File: src/rtl/instr_fetch_unit.sv
// Instruction fetch unit: owns the PC, fetches over req/gnt/rvalid into a one-word buffer, loads IR on LoadIR.
// Optional misaligned-PC check enabled by defining FETCH_MISALIGN_CHECK_EN.
module instr_fetch_unit #(
  parameter int unsigned     PC_W        = 64,
  parameter logic [PC_W-1:0] RESET_PC    = '0,
  parameter int unsigned     TIMEOUT_CYC = 255
) (
  input  logic            clock,
  input  logic            reset,
  input  logic            PCWrite,
  input  logic [PC_W-1:0] pc_in,
  input  logic            LoadIR,
  output logic            imem_req,
  output logic [PC_W-1:0] imem_addr,
  input  logic            imem_gnt,
  input  logic            imem_rvalid,
  input  logic [31:0]     imem_rdata,
  output logic [PC_W-1:0] pc,
  output logic [31:0]     Instr31_0,
  output logic [6:0]      opcode,
  output logic [PC_W-1:0] ir_pc,
  output logic            ir_valid,
  output logic            fetch_stall,
  output logic            fetch_err,
  output logic            fetch_fault,
  output logic [1:0]      dbg_state
);

  // Handshake: a request transfers when imem_req && imem_gnt are both high at a rising edge;
  // exactly one imem_rvalid pulse answers each transferred request, never in the same cycle.
  typedef enum logic [1:0] {
    S_REQ  = 2'd0,
    S_WAIT = 2'd1,
    S_FULL = 2'd2
  } state_t;

  localparam logic [7:0] TIMEOUT_LAST = 8'(TIMEOUT_CYC - 1);

  state_t          state_q, state_d;
  logic [PC_W-1:0] pc_q, pc_d;
  logic [31:0]     buf_q, buf_d;
  logic [PC_W-1:0] buf_pc_q, buf_pc_d;
  logic [31:0]     ir_q, ir_d;
  logic [PC_W-1:0] ir_pc_q, ir_pc_d;
  logic            ir_valid_q, ir_valid_d;
  logic            drop_q, drop_d;
  logic [7:0]      cnt_q, cnt_d;
  logic            err_q, err_d;
  logic            fault_q, fault_d;
  logic            misaligned;

  always_comb begin
    state_d     = state_q;
    pc_d        = pc_q;
    buf_d       = buf_q;
    buf_pc_d    = buf_pc_q;
    ir_d        = ir_q;
    ir_pc_d     = ir_pc_q;
    ir_valid_d  = ir_valid_q;
    drop_d      = drop_q;
    cnt_d       = cnt_q;
    err_d       = err_q;
    fault_d     = fault_q;
    imem_req    = 1'b0;
    fetch_stall = 1'b0;
`ifdef FETCH_MISALIGN_CHECK_EN
    misaligned  = (pc_q[1:0] != 2'b00);
`else
    misaligned  = 1'b0;
`endif

    if (PCWrite) pc_d = pc_in;

    case (state_q)
      S_REQ: begin
        imem_req = !misaligned;
        if (misaligned) fault_d = 1'b1;
        if (imem_req && imem_gnt) begin
          state_d = S_WAIT;
          cnt_d   = 8'd0;
          // A PC change in the grant cycle means the granted address is stale.
          drop_d  = PCWrite;
        end
      end
      S_WAIT: begin
        cnt_d = cnt_q + 8'd1;
        if (PCWrite) drop_d = 1'b1;
        if (imem_rvalid) begin
          if (drop_q || PCWrite) begin
            drop_d  = 1'b0;
            state_d = S_REQ;
          end else begin
            buf_d    = imem_rdata;
            buf_pc_d = pc_q;
            state_d  = S_FULL;
          end
        end else if (cnt_q == TIMEOUT_LAST) begin
          err_d   = 1'b1;
          drop_d  = 1'b0;
          state_d = S_REQ;
        end
      end
      S_FULL: begin
        if (PCWrite) state_d = S_REQ;
      end
      default: state_d = S_REQ;
    endcase

    // The buffer is not consumed, so repeated LoadIR reloads the same word.
    if (LoadIR) begin
      if (state_q == S_FULL) begin
        ir_d       = buf_q;
        ir_pc_d    = buf_pc_q;
        ir_valid_d = 1'b1;
      end else begin
        fetch_stall = 1'b1;
      end
    end

    if (PCWrite && (pc_in[1:0] == 2'b00)) fault_d = 1'b0;
  end

  always_ff @(posedge clock) begin
    if (reset) begin
      state_q    <= S_REQ;
      pc_q       <= RESET_PC;
      buf_q      <= '0;
      buf_pc_q   <= '0;
      ir_q       <= '0;
      ir_pc_q    <= '0;
      ir_valid_q <= 1'b0;
      drop_q     <= 1'b0;
      cnt_q      <= '0;
      err_q      <= 1'b0;
      fault_q    <= 1'b0;
    end else begin
      state_q    <= state_d;
      pc_q       <= pc_d;
      buf_q      <= buf_d;
      buf_pc_q   <= buf_pc_d;
      ir_q       <= ir_d;
      ir_pc_q    <= ir_pc_d;
      ir_valid_q <= ir_valid_d;
      drop_q     <= drop_d;
      cnt_q      <= cnt_d;
      err_q      <= err_d;
      fault_q    <= fault_d;
    end
  end

  assign imem_addr = pc_q;
  assign pc        = pc_q;
  assign Instr31_0 = ir_q;
  assign opcode    = ir_q[6:0];
  assign ir_pc     = ir_pc_q;
  assign ir_valid  = ir_valid_q;
  assign fetch_err = err_q;
  assign dbg_state = state_q;
`ifdef FETCH_MISALIGN_CHECK_EN
  assign fetch_fault = fault_q;
`else
  assign fetch_fault = 1'b0;
`endif

endmodule

File: config.mk
export PLATFORM = ihp-sg13g2
export DESIGN_NAME = instr_fetch_unit
export DESIGN_NICKNAME = d
export VERILOG_FILES = /design/src/rtl/instr_fetch_unit.sv
export SDC_FILE = /design/constraint.sdc
export NUM_CORES = 1
export LEC_CHECK = 0
export BUFFER_PORTS_ARGS = -buffer_cell sg13g2_buf_2
export CAP_MARGIN = 0
export CORE_AREA = 30 30 288 291
export CTS_BUF_LIST = sg13g2_buf_8
export DETAILED_ROUTE_END_ITERATION = 6
export DIE_AREA = 0 0 318 321
export PLACE_DENSITY_LB_ADDON = 0.3
export SLEW_MARGIN = 20
export SYNTH_ARGS = -nofsm -noshare
export SYNTH_HDL_FRONTEND = slang
export SYNTH_SLANG_ARGS = --single-unit
File: constraint.sdc
create_clock -name clock -period 1.65 [get_ports clock]
set_clock_uncertainty 0.15 [all_clocks]
set_input_delay 0.2475 -clock clock [delete_from_list [all_inputs] [get_ports clock]]
set_output_delay 0.2475 -clock clock [all_outputs]
set_load 0.02 [all_outputs]
Word level (Yosys, flattened, before mapping)
Index checks and enable logic that the tools add are counted.
{"block": "classes", "n_reduce_logical": 8, "eq_ne": 6, "muxes": 17, "addsub": 1, "bitwise": 2}
{"operator": "8-bit one-hot mux with 2 select lines", "count": 1}
{"operator": "2-bit two-way mux", "count": 5}
{"operator": "3-bit AND reduction", "count": 3}
{"operator": "8-bit by 1-bit adder with 8-bit output (second input constant)", "count": 1}
{"operator": "8-bit equality test (second input constant)", "count": 1}
{"operator": "1-bit two-way mux", "count": 8}
{"operator": "8-bit two-way mux", "count": 1}
{"operator": "2-bit one-hot mux with 3 select lines", "count": 1}
{"operator": "2-bit inequality test (second input constant)", "count": 2}
{"operator": "2-bit AND reduction", "count": 2}
{"operator": "3-bit inequality test (second input constant)", "count": 1}
{"operator": "2-bit by 1-bit equality test with 1-bit output (second input constant)", "count": 1}
{"operator": "2-bit equality test (second input constant)", "count": 1}
{"operator": "2-bit zero test", "count": 1}
{"operator": "1-bit NOT", "count": 2}
{"operator": "1-bit one-hot mux with 2 select lines", "count": 1}
{"operator": "2-bit nonzero test", "count": 1}
{"operator": "1-bit logical OR", "count": 1}
{"block": "word_totals", "word_cells": 44, "output_inout_bits": 238, "ff_bits": 269}

Logic depth before layout (Yosys ltp)
Gate-level depths: netlist of run 1.
{"block": "logic_depth", "ltp_word": 4, "ltp_mapped": 8, "ltp_nobuf": 4}

Worst setup path after synthesis of run 1
OpenSTA, ideal clock, no wires.
{"block": "synth_timing", "kind": "flip-flop to flip-flop", "start": "register state_q[1], in the netlist dbg_state[1]", "end": "register buf_pc_q[11]", "arrival_ns": 1.000, "period_less_slack_ns": 1.282, "path_slack_ns": 0.368, "setup_time_ns": 0.132, "required_time_ns": 1.368, "stages_incl_launch_ff": 9, "path_buffers": 4, "path_cell_list": "dfrbpq_1 buf_16 nand2b_2 nor4_2 buf_8 buf_16 buf_16 nand2b_1 a21oi_2"}
{"block": "synth_via", "elab_chain_cells": 2}
{"item": "start: declaration", "line_no": "39", "text": "state_t state_q, state_d;"}
{"item": "start signal: assignment", "line_no": "137", "text": "state_q <= state_d;"}
{"item": "2-bit by 1-bit equality test with 1-bit output", "line_no": "74", "text": "case (state_q)"}
{"item": "3-bit AND reduction (no source line)"}
{"item": "end signal: assignment", "line_no": "140", "text": "buf_pc_q <= buf_pc_d;"}
{"item": "end: declaration", "line_no": "42", "text": "logic [PC_W-1:0] buf_pc_q, buf_pc_d;"}
Every way passes these cells.
A chain may end at the register's enable or synchronous reset.

Final worst setup path of run 1
{"block": "layout_timing", "start": "register state_q[1], in the netlist dbg_state[1]", "end": "register buf_pc_q[53]"}
Same word-level chain as after synthesis.

==> results of run 1 <==
-- final cells by class --
class | count | area, µm² | area share, %
Sequential cell | 269 | 13200 | 43.9
Multi-Input combinational cell | 823 | 7580 | 25.3
Timing Repair Buffer | 588 | 6050 | 20.2
Tie cell | 270 | 1960 | 6.53
Clock buffer | 49 | 1160 | 3.85
Inverter | 8 | 43.5 | 0.145
Clock inverter | 2 | 12.7 | 0.0424
-- stage by stage --
step                      instance area, µm²  cells  hold slack, ps
after floorplan                        24900   1534             123
after global placement                 27200   1861             129
after detailed placement               27200   1862             135
after CTS                              30000   2008           0.190
after global routing                   30000   2009            10.8
final                                  30000   2009            41.7
-- report_power, final --
part	switching (W)	internal, W
Sequential	0.0000889	0.00896
Clock	0.00171	0.00219
Combinational	0.000490	0.000398
Total	0.00229	0.0115
-- registers in the layout, summed over array words and instances (netlist names) --
name,cells
ir_valid,1
buf_q,32
dbg_state,2
cnt_q,8
imem_addr,64
drop_q,1
buf_pc_q,64
Instr31_0,32
ir_pc,64
fetch_err,1
-- cell usage after synthesis, drive strengths merged --
| master | number |
|---|---|
| buf | 164 |
| nand4 | 1 |
| tielo | 1 |
| mux2 | 3 |
| or2 | 1 |
| a21oi | 262 |
| inv | 8 |
| nor2 | 15 |
| nand2 | 421 |
| or3 | 1 |
| tiehi | 1 |
| and2 | 3 |
| nor4 | 6 |
| a221oi | 1 |
| a21o | 1 |
| or4 | 1 |
| dfrbpq | 269 |
| xnor2 | 4 |
| a22oi | 1 |
| nor2b | 3 |
| nor3 | 1 |
| nand3 | 1 |
| nand2b | 97 |
-- metal layers --
layer	vias to the layer above	wire, µm	GRT usage [%]	part of all wire [%]
Metal1	5439	-	-	-
Metal2	4514	31700	17.9	57
Metal3	92	22900	10.7	41
Metal4	0	799	0.0833	1.4
Metal5	-	0	0	0
-- what timing repair did --
item / in CTS / in global routing
endpoints found under the hold margin: 95 / 1
setup endpoints to repair: 0 / 5
hold buffers: 95 / 1
resized for setup: 0 / 3
-- worst max-delay path: cells and delay by family, from the launching register on --
kind	cells	cell delay [ps]
buffers and inverters	3	460
and+or+nand+nor	3	530
AOI/OAI and AO/OA	1	60
DFF	1	210
-- final timing paths --
kind / startpoint / to / slack (ps) / cells past startpoint
worst max-delay path: dbg_state[1]$_SDFFE_PP0P_ / buf_pc_q[53]$_SDFFE_PP0P_ / 130 / 7
worst min register to register: fetch_err$_SDFFE_PP0P_ / fetch_err$_SDFFE_PP0P_ / 140 / 2
worst max register to register: dbg_state[1]$_SDFFE_PP0P_ / buf_pc_q[53]$_SDFFE_PP0P_ / 130 / 7
worst min-delay path: pc_in[32] / imem_addr[32]$_SDFFE_PP0P_ / 40 / 3
-- cell families (layout without fill, tap and decap cells) --
family                 count (synthesis)  in the layout  share of synthesized area, %
XOR/XNOR                               4              4                         0.253
AO/OA/AOI/OAI                        265            265                          12.5
other                                  2            270                        0.0632
multiplexers                           3              3                         0.237
AND/OR/NAND/NOR                      551            551                          20.0
flip-flops                           269            269                          57.4
buffers and inverters                172            647                          9.58
==> results.py, run 1 <==
metrics = {
    "clock_network": {
        "clk_latency_ps": 290,
        "cts_root_buf": "buf_8",
        "cts_made_buffers": 43,
        "h-tree-depth": 3,
        "cts_tree": "done",
        "cts_setup_buffers": 0,
        "cts_sinks": 269,
        "clockBufferDepth": 3,
        "clkTransAtPathRegs_ps": 40,
    },
    "global_routing": {
        "grt_max_degree": 9,
        "gr-total-overflow": 0,
        "grt_pass1_wl_um": 81800,
        "grt_pass1_vias": 10900,
        "grt_use_total_pct": 6.96,
        "antenna_found_initial": 0,
    },
    "place": {
        "dp_slack_ps": 44.6,
        "io_buffers": 338,
        "gp_congestion": 0.555,
        "place_hpwl_um": 43900,
    },
    "yosys": {
        "synth_area_leaders": "dfrbpq_1 57%, nand2_1 10%, a21oi_1 6.9%, a21oi_2 5.4%, nand2_2 4.2%",
        "synth_top_area_cell": "dfrbpq_1",
        "seq_area_frac_synth_pct": 57.4,
        "synth_warnings": 1,
        "ys_types": 33,
        "synth_top_area_share_pct": 57.4,
        "synth-seq-cells": 269,
        "synthCells": 1266,
        "syn_area_per_cell_um2": 18.1,
        "syn-cell-area_um2": 23000,
    },
    "power": {
        "power.density_nw_per_um2": 462,
        "p_leak_nw": 2430,
        "ir_drop_mv": 10.2,
        "fin_total_pwr_w": 0.0138,
    },
    "final_layout": {
        "fill_cells": 3959,
        "drive_gt1_share_pct": 30.5,
        "n_antenna_cell": 0,
        "syn_to_final_growth_pct": 30.5,
        "layout_common_cells": "363 x buf_2, 332 x nand2_1, 269 x tiehi",
        "final_core_util_pct": 45.3,
        "final_common_cell": "buf_2",
        "layout.nets": 2105,
    },
    "critical_path": {
        "crit_chain": "nand2b_2, nor4_2, buf_8, buf_2, buf_1, nand2b_1, a21oi_2",
        "critical_path.max_stage_delay_ps": 250,
        "path_max_fanout": 8,
        "start_kind": "flop",
        "path_class": "reg2reg",
        "critPathCaptureType": "flop",
        "cp_slowest_cell": "nor4_2",
        "worst_ep_required_time_ps": 1680,
        "cp.arrival_ps": 1550,
    },
    "die": {
        "taps": 0,
        "start_util_pct": 34.7,
        "dieHeight_um": 321,
        "dieArea_um2": 102000,
        "io_pins": 340,
        "core_um2": 66300,
        "die_width_um": 318,
        "rows": 68,
    },
    "run_status": {
        "status": "finished clean",
    },
    "sta": {
        "setup_tns_ps": 0,
        "max_freq_mhz": 658,
        "finalWorstSetupSlack_ps": 131,
        "drv_fanout": 0,
        "maxSlewViolCount": 0,
        "slew_headroom_pct": 88.9,
        "period_share_pct": 92.1,
        "rsz0062_at_grt": "no",
        "final-setup-viol-count": 0,
        "min_period_ps": 1520,
        "worst_pin_slew_ps": 278,
        "finalHoldViolCount": 0,
    },
    "worst_hold_path": {
        "hp-class": "in2reg",
    },
    "routing": {
        "drt-wirelength-per-cell_um": 27.6,
        "drtIter0Drc": 458,
        "drc": 0,
        "routed_wl_um": 55400,
        "via_per_inst": 5.00,
        "ant_nets": 0,
        "first_pass_iters": 4,
        "vias": 10000,
    },
    "flow_run": {
        "max_cap_viol_count": 0,
    },
}
(Power assumes the default switching activity.)
==> run 2, diff against run 1 <==
==> constraint.sdc (replaced) <==
create_clock -name clock -period 1.76 [get_ports clock]
set_clock_uncertainty 0.15 [all_clocks]
set_input_delay 0.264 -clock clock [delete_from_list [all_inputs] [get_ports clock]]
set_output_delay 0.264 -clock clock [all_outputs]
set_load 0.02 [all_outputs]
==> run 2 against run 1 <==
- worst hold slack worse by 4.2 ps
- critical path depth stayed put
- clock power is 6.4% lower
- final area is 0.36% lower
- global-route usage hardly changed
==> results.py, run 2 (synthesis gave the netlist of run 1 again) <==
metrics = {
    "sta": {
        "rsz0062_at_grt": "no",
        "period_share_pct": 86.2,
        "max_freq_mhz": 659,
        "maxSlewViolCount": 0,
        "final-setup-viol-count": 0,
        "worst_pin_slew_ps": 348,
        "drv_fanout": 0,
        "whs_ps": 37.5,
        "slew_headroom_pct": 86.1,
        "setup_tns_ps": 0,
        "finalHoldViolCount": 0,
        "min_period_ps": 1520,
    },
    "routing": {
        "vias": 10100,
        "wl_metal4_um": 830,
        "ant_nets": 0,
        "routed_wl_um": 55600,
        "wl_metal2_um": 31900,
        "drt-wirelength-per-cell_um": 27.8,
        "wl_metal3_um": 23000,
        "drc": 0,
        "drtIter0Drc": 405,
        "via_per_inst": 5.01,
        "first_pass_iters": 4,
    },
    "global_routing": {
        "grt_use_total_pct": 6.96,
        "grt_use_metal3_pct": 10.6,
        "grt_max_degree": 9,
        "gr-total-overflow": 0,
        "top_usage_layer": "Metal2",
        "use_metal4_pct": 0.167,
        "grtUsagemetal2_pct": 17.8,
        "antenna_found_initial": 0,
        "grt_pass1_wl_um": 81500,
        "grt_pass1_vias": 10800,
    },
    "die": {
        "dieArea_um2": 102000,
        "core_um2": 66300,
        "die_width_um": 318,
        "taps": 0,
        "dieHeight_um": 321,
        "rows": 68,
        "start_util_pct": 34.7,
        "io_pins": 340,
    },
    "run_status": {
        "status": "finished clean",
    },
    "critical_path": {
        "path_max_fanout": 8,
        "path_class": "reg2reg",
        "worst_ep_required_time_ps": 1770,
        "critPathCaptureType": "flop",
        "cp.arrival_ps": 1530,
        "start_kind": "flop",
    },
    "clock_network": {
        "clkTransAtPathRegs_ps": 30,
        "h-tree-depth": 3,
        "clk_latency_ps": 290,
        "clockBufferDepth": 3,
        "cts_made_buffers": 43,
        "cts_resized": 0,
        "cts_sinks": 269,
        "cts_root_buf": "buf_8",
        "cts_setup_buffers": 0,
        "cts_tree": "done",
    },
    "worst_hold_path": {
        "hp-class": "in2reg",
    },
    "power": {
        "power.density_nw_per_um2": 434,
        "fin_total_pwr_w": 0.0130,
        "ir_drop_mv": 22.6,
        "p_leak_nw": 2440,
    },
    "final_layout": {
        "n_antenna_cell": 0,
        "layout_common_cells": "355 x buf_2, 332 x nand2_1, 269 x dfrbpq_1, 269 x tiehi, 176 x a21oi_1",
        "final_common_cell": "buf_2",
        "drive_gt1_share_pct": 30.1,
        "layout.cells.non_filler": 2005,
        "syn_to_final_growth_pct": 30.0,
        "layout.nets": 2101,
    },
    "flow_run": {
        "max_cap_viol_count": 0,
    },
    "place": {
        "place_hpwl_um": 44300,
        "gp_congestion": 0.555,
        "placed_cells": 1858,
        "io_buffers": 338,
    },
}
==> run 2: cell types whose count changed in the layout (fill, tap and decap cells not counted) <==
cell      previous run  this run
buf_2              363       355
buf_4                4        11
buf_8               63        56
buf_1              111       115
dfrbpq_1           268       269
dfrbpq_2             1         0
==> run 2: what timing repair did <==
action                     in CTS  in global routing
setup endpoints to repair       0                  0
hold buffers                   94                  2
hold endpoints to repair       94                  2
==> run 2: final timing paths <==
check / startpoint / slack [ps] / cells after the start / endpoint
max reg2reg: dbg_state[0]$_SDFFE_PP0P_ / 240 / 7 / buf_pc_q[49]$_SDFFE_PP0P_
min: pc_in[62] / 40 / 3 / imem_addr[62]$_SDFFE_PP0P_
max: dbg_state[0]$_SDFFE_PP0P_ / 240 / 7 / buf_pc_q[49]$_SDFFE_PP0P_
min reg2reg: buf_q[15]$_SDFFE_PP0P_ / 140 / 2 / Instr31_0[15]$_SDFFE_PP0P_
==> run 2: per-stage QoR <==
stage          utilization [%]  setup WS (ps)  area, µm²
6_report                  45.1            243      29900
5_1_grt                   45.1           68.6      29900
4_1_cts                   45.0            193      29800
3_5_place_dp              41.0            191      27100
2_1_floorplan                -            478      24900
3_3_place_gp              41.0            201      27100
==> run 2: layer usage <==
layer	part of all wire, %	vias to the layer above
Metal3	41	106
Metal2	57	4501
Metal4	1.5	0
Metal5	0	-
Metal1	-	5443
==> run 2: layout make-up <==
class                   count  area (µm²)
inverters                   8        43.5
tie cells                 270        1960
repair buffers            584        5950
multi-input cells         823        7580
fillers                  3980       36400
clock inverters             2        12.7
flip-flops and latches    269       13200
clock buffers              49        1160
==> run 2: worst max-delay path, cell delays in order (launching register included) <==
cell and delay (ps):
dfrbpq_1 260, nand2b_2 110, nor4_2 200, buf_4 210, buf_8 100, buf_1 170
nand2b_1 130, a21oi_2 50
==> run 2: where the power goes <==
part           internal [W]  total (W)  switching (W)
clock               0.00205    0.00366        0.00160
combinational      0.000363   0.000822       0.000459
sequential          0.00840    0.00848      0.0000841
total                0.0108     0.0130        0.00214
==> run 3, diff against run 2 <==
--- a/config.mk
+++ b/config.mk
@@ -11,7 +11,6 @@
 export CTS_BUF_LIST = sg13g2_buf_8
 export DETAILED_ROUTE_END_ITERATION = 6
 export DIE_AREA = 0 0 318 321
-export PLACE_DENSITY_LB_ADDON = 0.3
 export SLEW_MARGIN = 20
 export SYNTH_ARGS = -nofsm -noshare
 export SYNTH_HDL_FRONTEND = slang
==> run 3 against run 2 <==
- count of clock-buffer cells in the layout did not move
- setup slack got worse by 21 ps
- fmax fell by 1.4%
- die area did not move
- highest routed layer is now Metal5
- critical path type unchanged
==> results.py, run 3 (synthesis gave the netlist of run 1 again) <==
metrics = {
    "sta": {
        "min_period_ps": 1540,
        "drv_fanout": 0,
        "final-setup-viol-count": 0,
        "slew_headroom_pct": 89.8,
        "worst_pin_slew_ps": 255,
        "setup_tns_ps": 0,
        "whs_ps": 23.3,
        "max_freq_mhz": 650,
        "rsz0062_at_grt": "no",
        "period_share_pct": 87.4,
        "maxSlewViolCount": 0,
        "finalHoldViolCount": 0,
    },
    "routing": {
        "routed_wl_um": 54500,
        "via_per_inst": 5.01,
        "ant_nets": 0,
        "wl_metal3_um": 22400,
        "wl_metal2_um": 31500,
        "first_pass_iters": 4,
        "vias": 10000,
        "drtIter0Drc": 400,
        "drt-wirelength-per-cell_um": 27.3,
        "wl_metal4_um": 557,
        "drc": 0,
    },
    "final_layout": {
        "drive_gt1_share_pct": 30.2,
        "layout_common_cells": "350 x buf_2, 332 x nand2_1, 269 x dfrbpq_1, 269 x tiehi, 176 x a21oi_1",
        "layout.nets": 2093,
        "final_core_util_pct": 45.0,
        "n_antenna_cell": 0,
        "syn_to_final_growth_pct": 29.9,
        "final_common_cell": "buf_2",
    },
    "place": {
        "io_buffers": 338,
        "gp_congestion": 0.573,
        "place_hpwl_um": 43900,
    },
    "critical_path": {
        "critical_path.max_stage_delay_ps": 280,
        "path_class": "reg2reg",
        "cp_top_family": "buffers and inverters",
        "cp_num_buf_inv": 3,
        "path_max_fanout": 8,
        "worst_ep_required_time_ps": 1770,
        "critPathCaptureType": "flop",
        "start_kind": "flop",
        "cp.arrival_ps": 1550,
        "cp_slowest_cell": "dfrbpq_1",
        "crit_chain": "nand2b_2, nor4_2, buf_4, buf_2, buf_8, nand2b_1, a21oi_2",
    },
    "clock_network": {
        "postCtsHoldBufs": 84,
        "cts_setup_buffers": 0,
        "cts_made_buffers": 43,
        "cts_sinks": 269,
        "cts_resized": 0,
        "clockBufferDepth": 3,
        "cts_tree": "done",
        "cts_root_buf": "buf_8",
        "h-tree-depth": 3,
        "clkTransAtPathRegs_ps": 30,
        "clk_latency_ps": 290,
    },
    "die": {
        "die_width_um": 318,
        "dieArea_um2": 102000,
        "core_um2": 66300,
        "io_pins": 340,
        "start_util_pct": 34.7,
        "rows": 68,
        "dieHeight_um": 321,
        "taps": 0,
    },
    "power": {
        "power.density_nw_per_um2": 435,
        "p_leak_nw": 2440,
        "ir_drop_mv": 10.6,
    },
    "global_routing": {
        "gr-total-overflow": 0,
        "grt_pass1_vias": 10500,
        "grt_pass1_wl_um": 79800,
        "antenna_found_initial": 0,
        "grt_use_total_pct": 6.76,
        "grt_max_degree": 9,
    },
    "run_status": {
        "status": "finished clean",
    },
    "flow_run": {
        "max_cap_viol_count": 0,
    },
    "worst_hold_path": {
        "hp-class": "in2reg",
    },
}
-- run 3: path summary, 6_finish.rpt --
kind                                           startpoint                          to  slack, ps  cells after the start
worst max-delay path            dbg_state[0]$_SDFFE_PP0P_   buf_pc_q[49]$_SDFFE_PP0P_        220                      7
worst min-delay path                            pc_in[52]  imem_addr[52]$_SDFFE_PP0P_         20                      3
worst max register to register  dbg_state[0]$_SDFFE_PP0P_   buf_pc_q[49]$_SDFFE_PP0P_        220                      7
worst min register to register  buf_pc_q[19]$_SDFFE_PP0P_      ir_pc[19]$_SDFFE_PP0P_        140                      2
-- run 3: power breakdown --
group / internal [W] / switching, W
logic: 0.000364 / 0.000460
clock network: 0.00206 / 0.00162
registers: 0.00840 / 0.0000810
-- run 3: per-layer routing --
metal   track usage [%]  up-vias  part of all wire (%)
Metal1                -     5440                     -
Metal2             17.5     4472                    58
Metal3             10.2      102                    41
Metal4           0.0375        3                   1.0
Metal5                0        -                 0.013
-- run 3: through the flow --
step           cell area [µm²]  total power [W]  instances  setup WS (ps)
2_1_floorplan            24900          0.00899       1534            478
3_3_place_gp             27300          0.00926       1861            268
3_5_place_dp             27300          0.00927       1861            208
4_1_cts                  29800           0.0131       1997            210
5_1_grt                  29800           0.0133       1998            143
6_report                 29800           0.0130       1998            222
-- run 3: area by class of cell --
cell class / instances / area (µm²)
fillers: 3972 / 36400
flip-flops and latches: 269 / 13200
multi-input cells: 823 / 7580
repair buffers: 576 / 5910
tie cells: 270 / 1960
clock buffers: 49 / 1160
inverters: 8 / 43.5
clock inverters: 3 / 16.3
-- run 3: worst reg2reg max path: stages, from the launching register on --
cell	delay, ps
dfrbpq_1	280
nand2b_2	120
nor4_2	230
buf_4	240
buf_2	160
buf_8	100
nand2b_1	80
a21oi_2	60
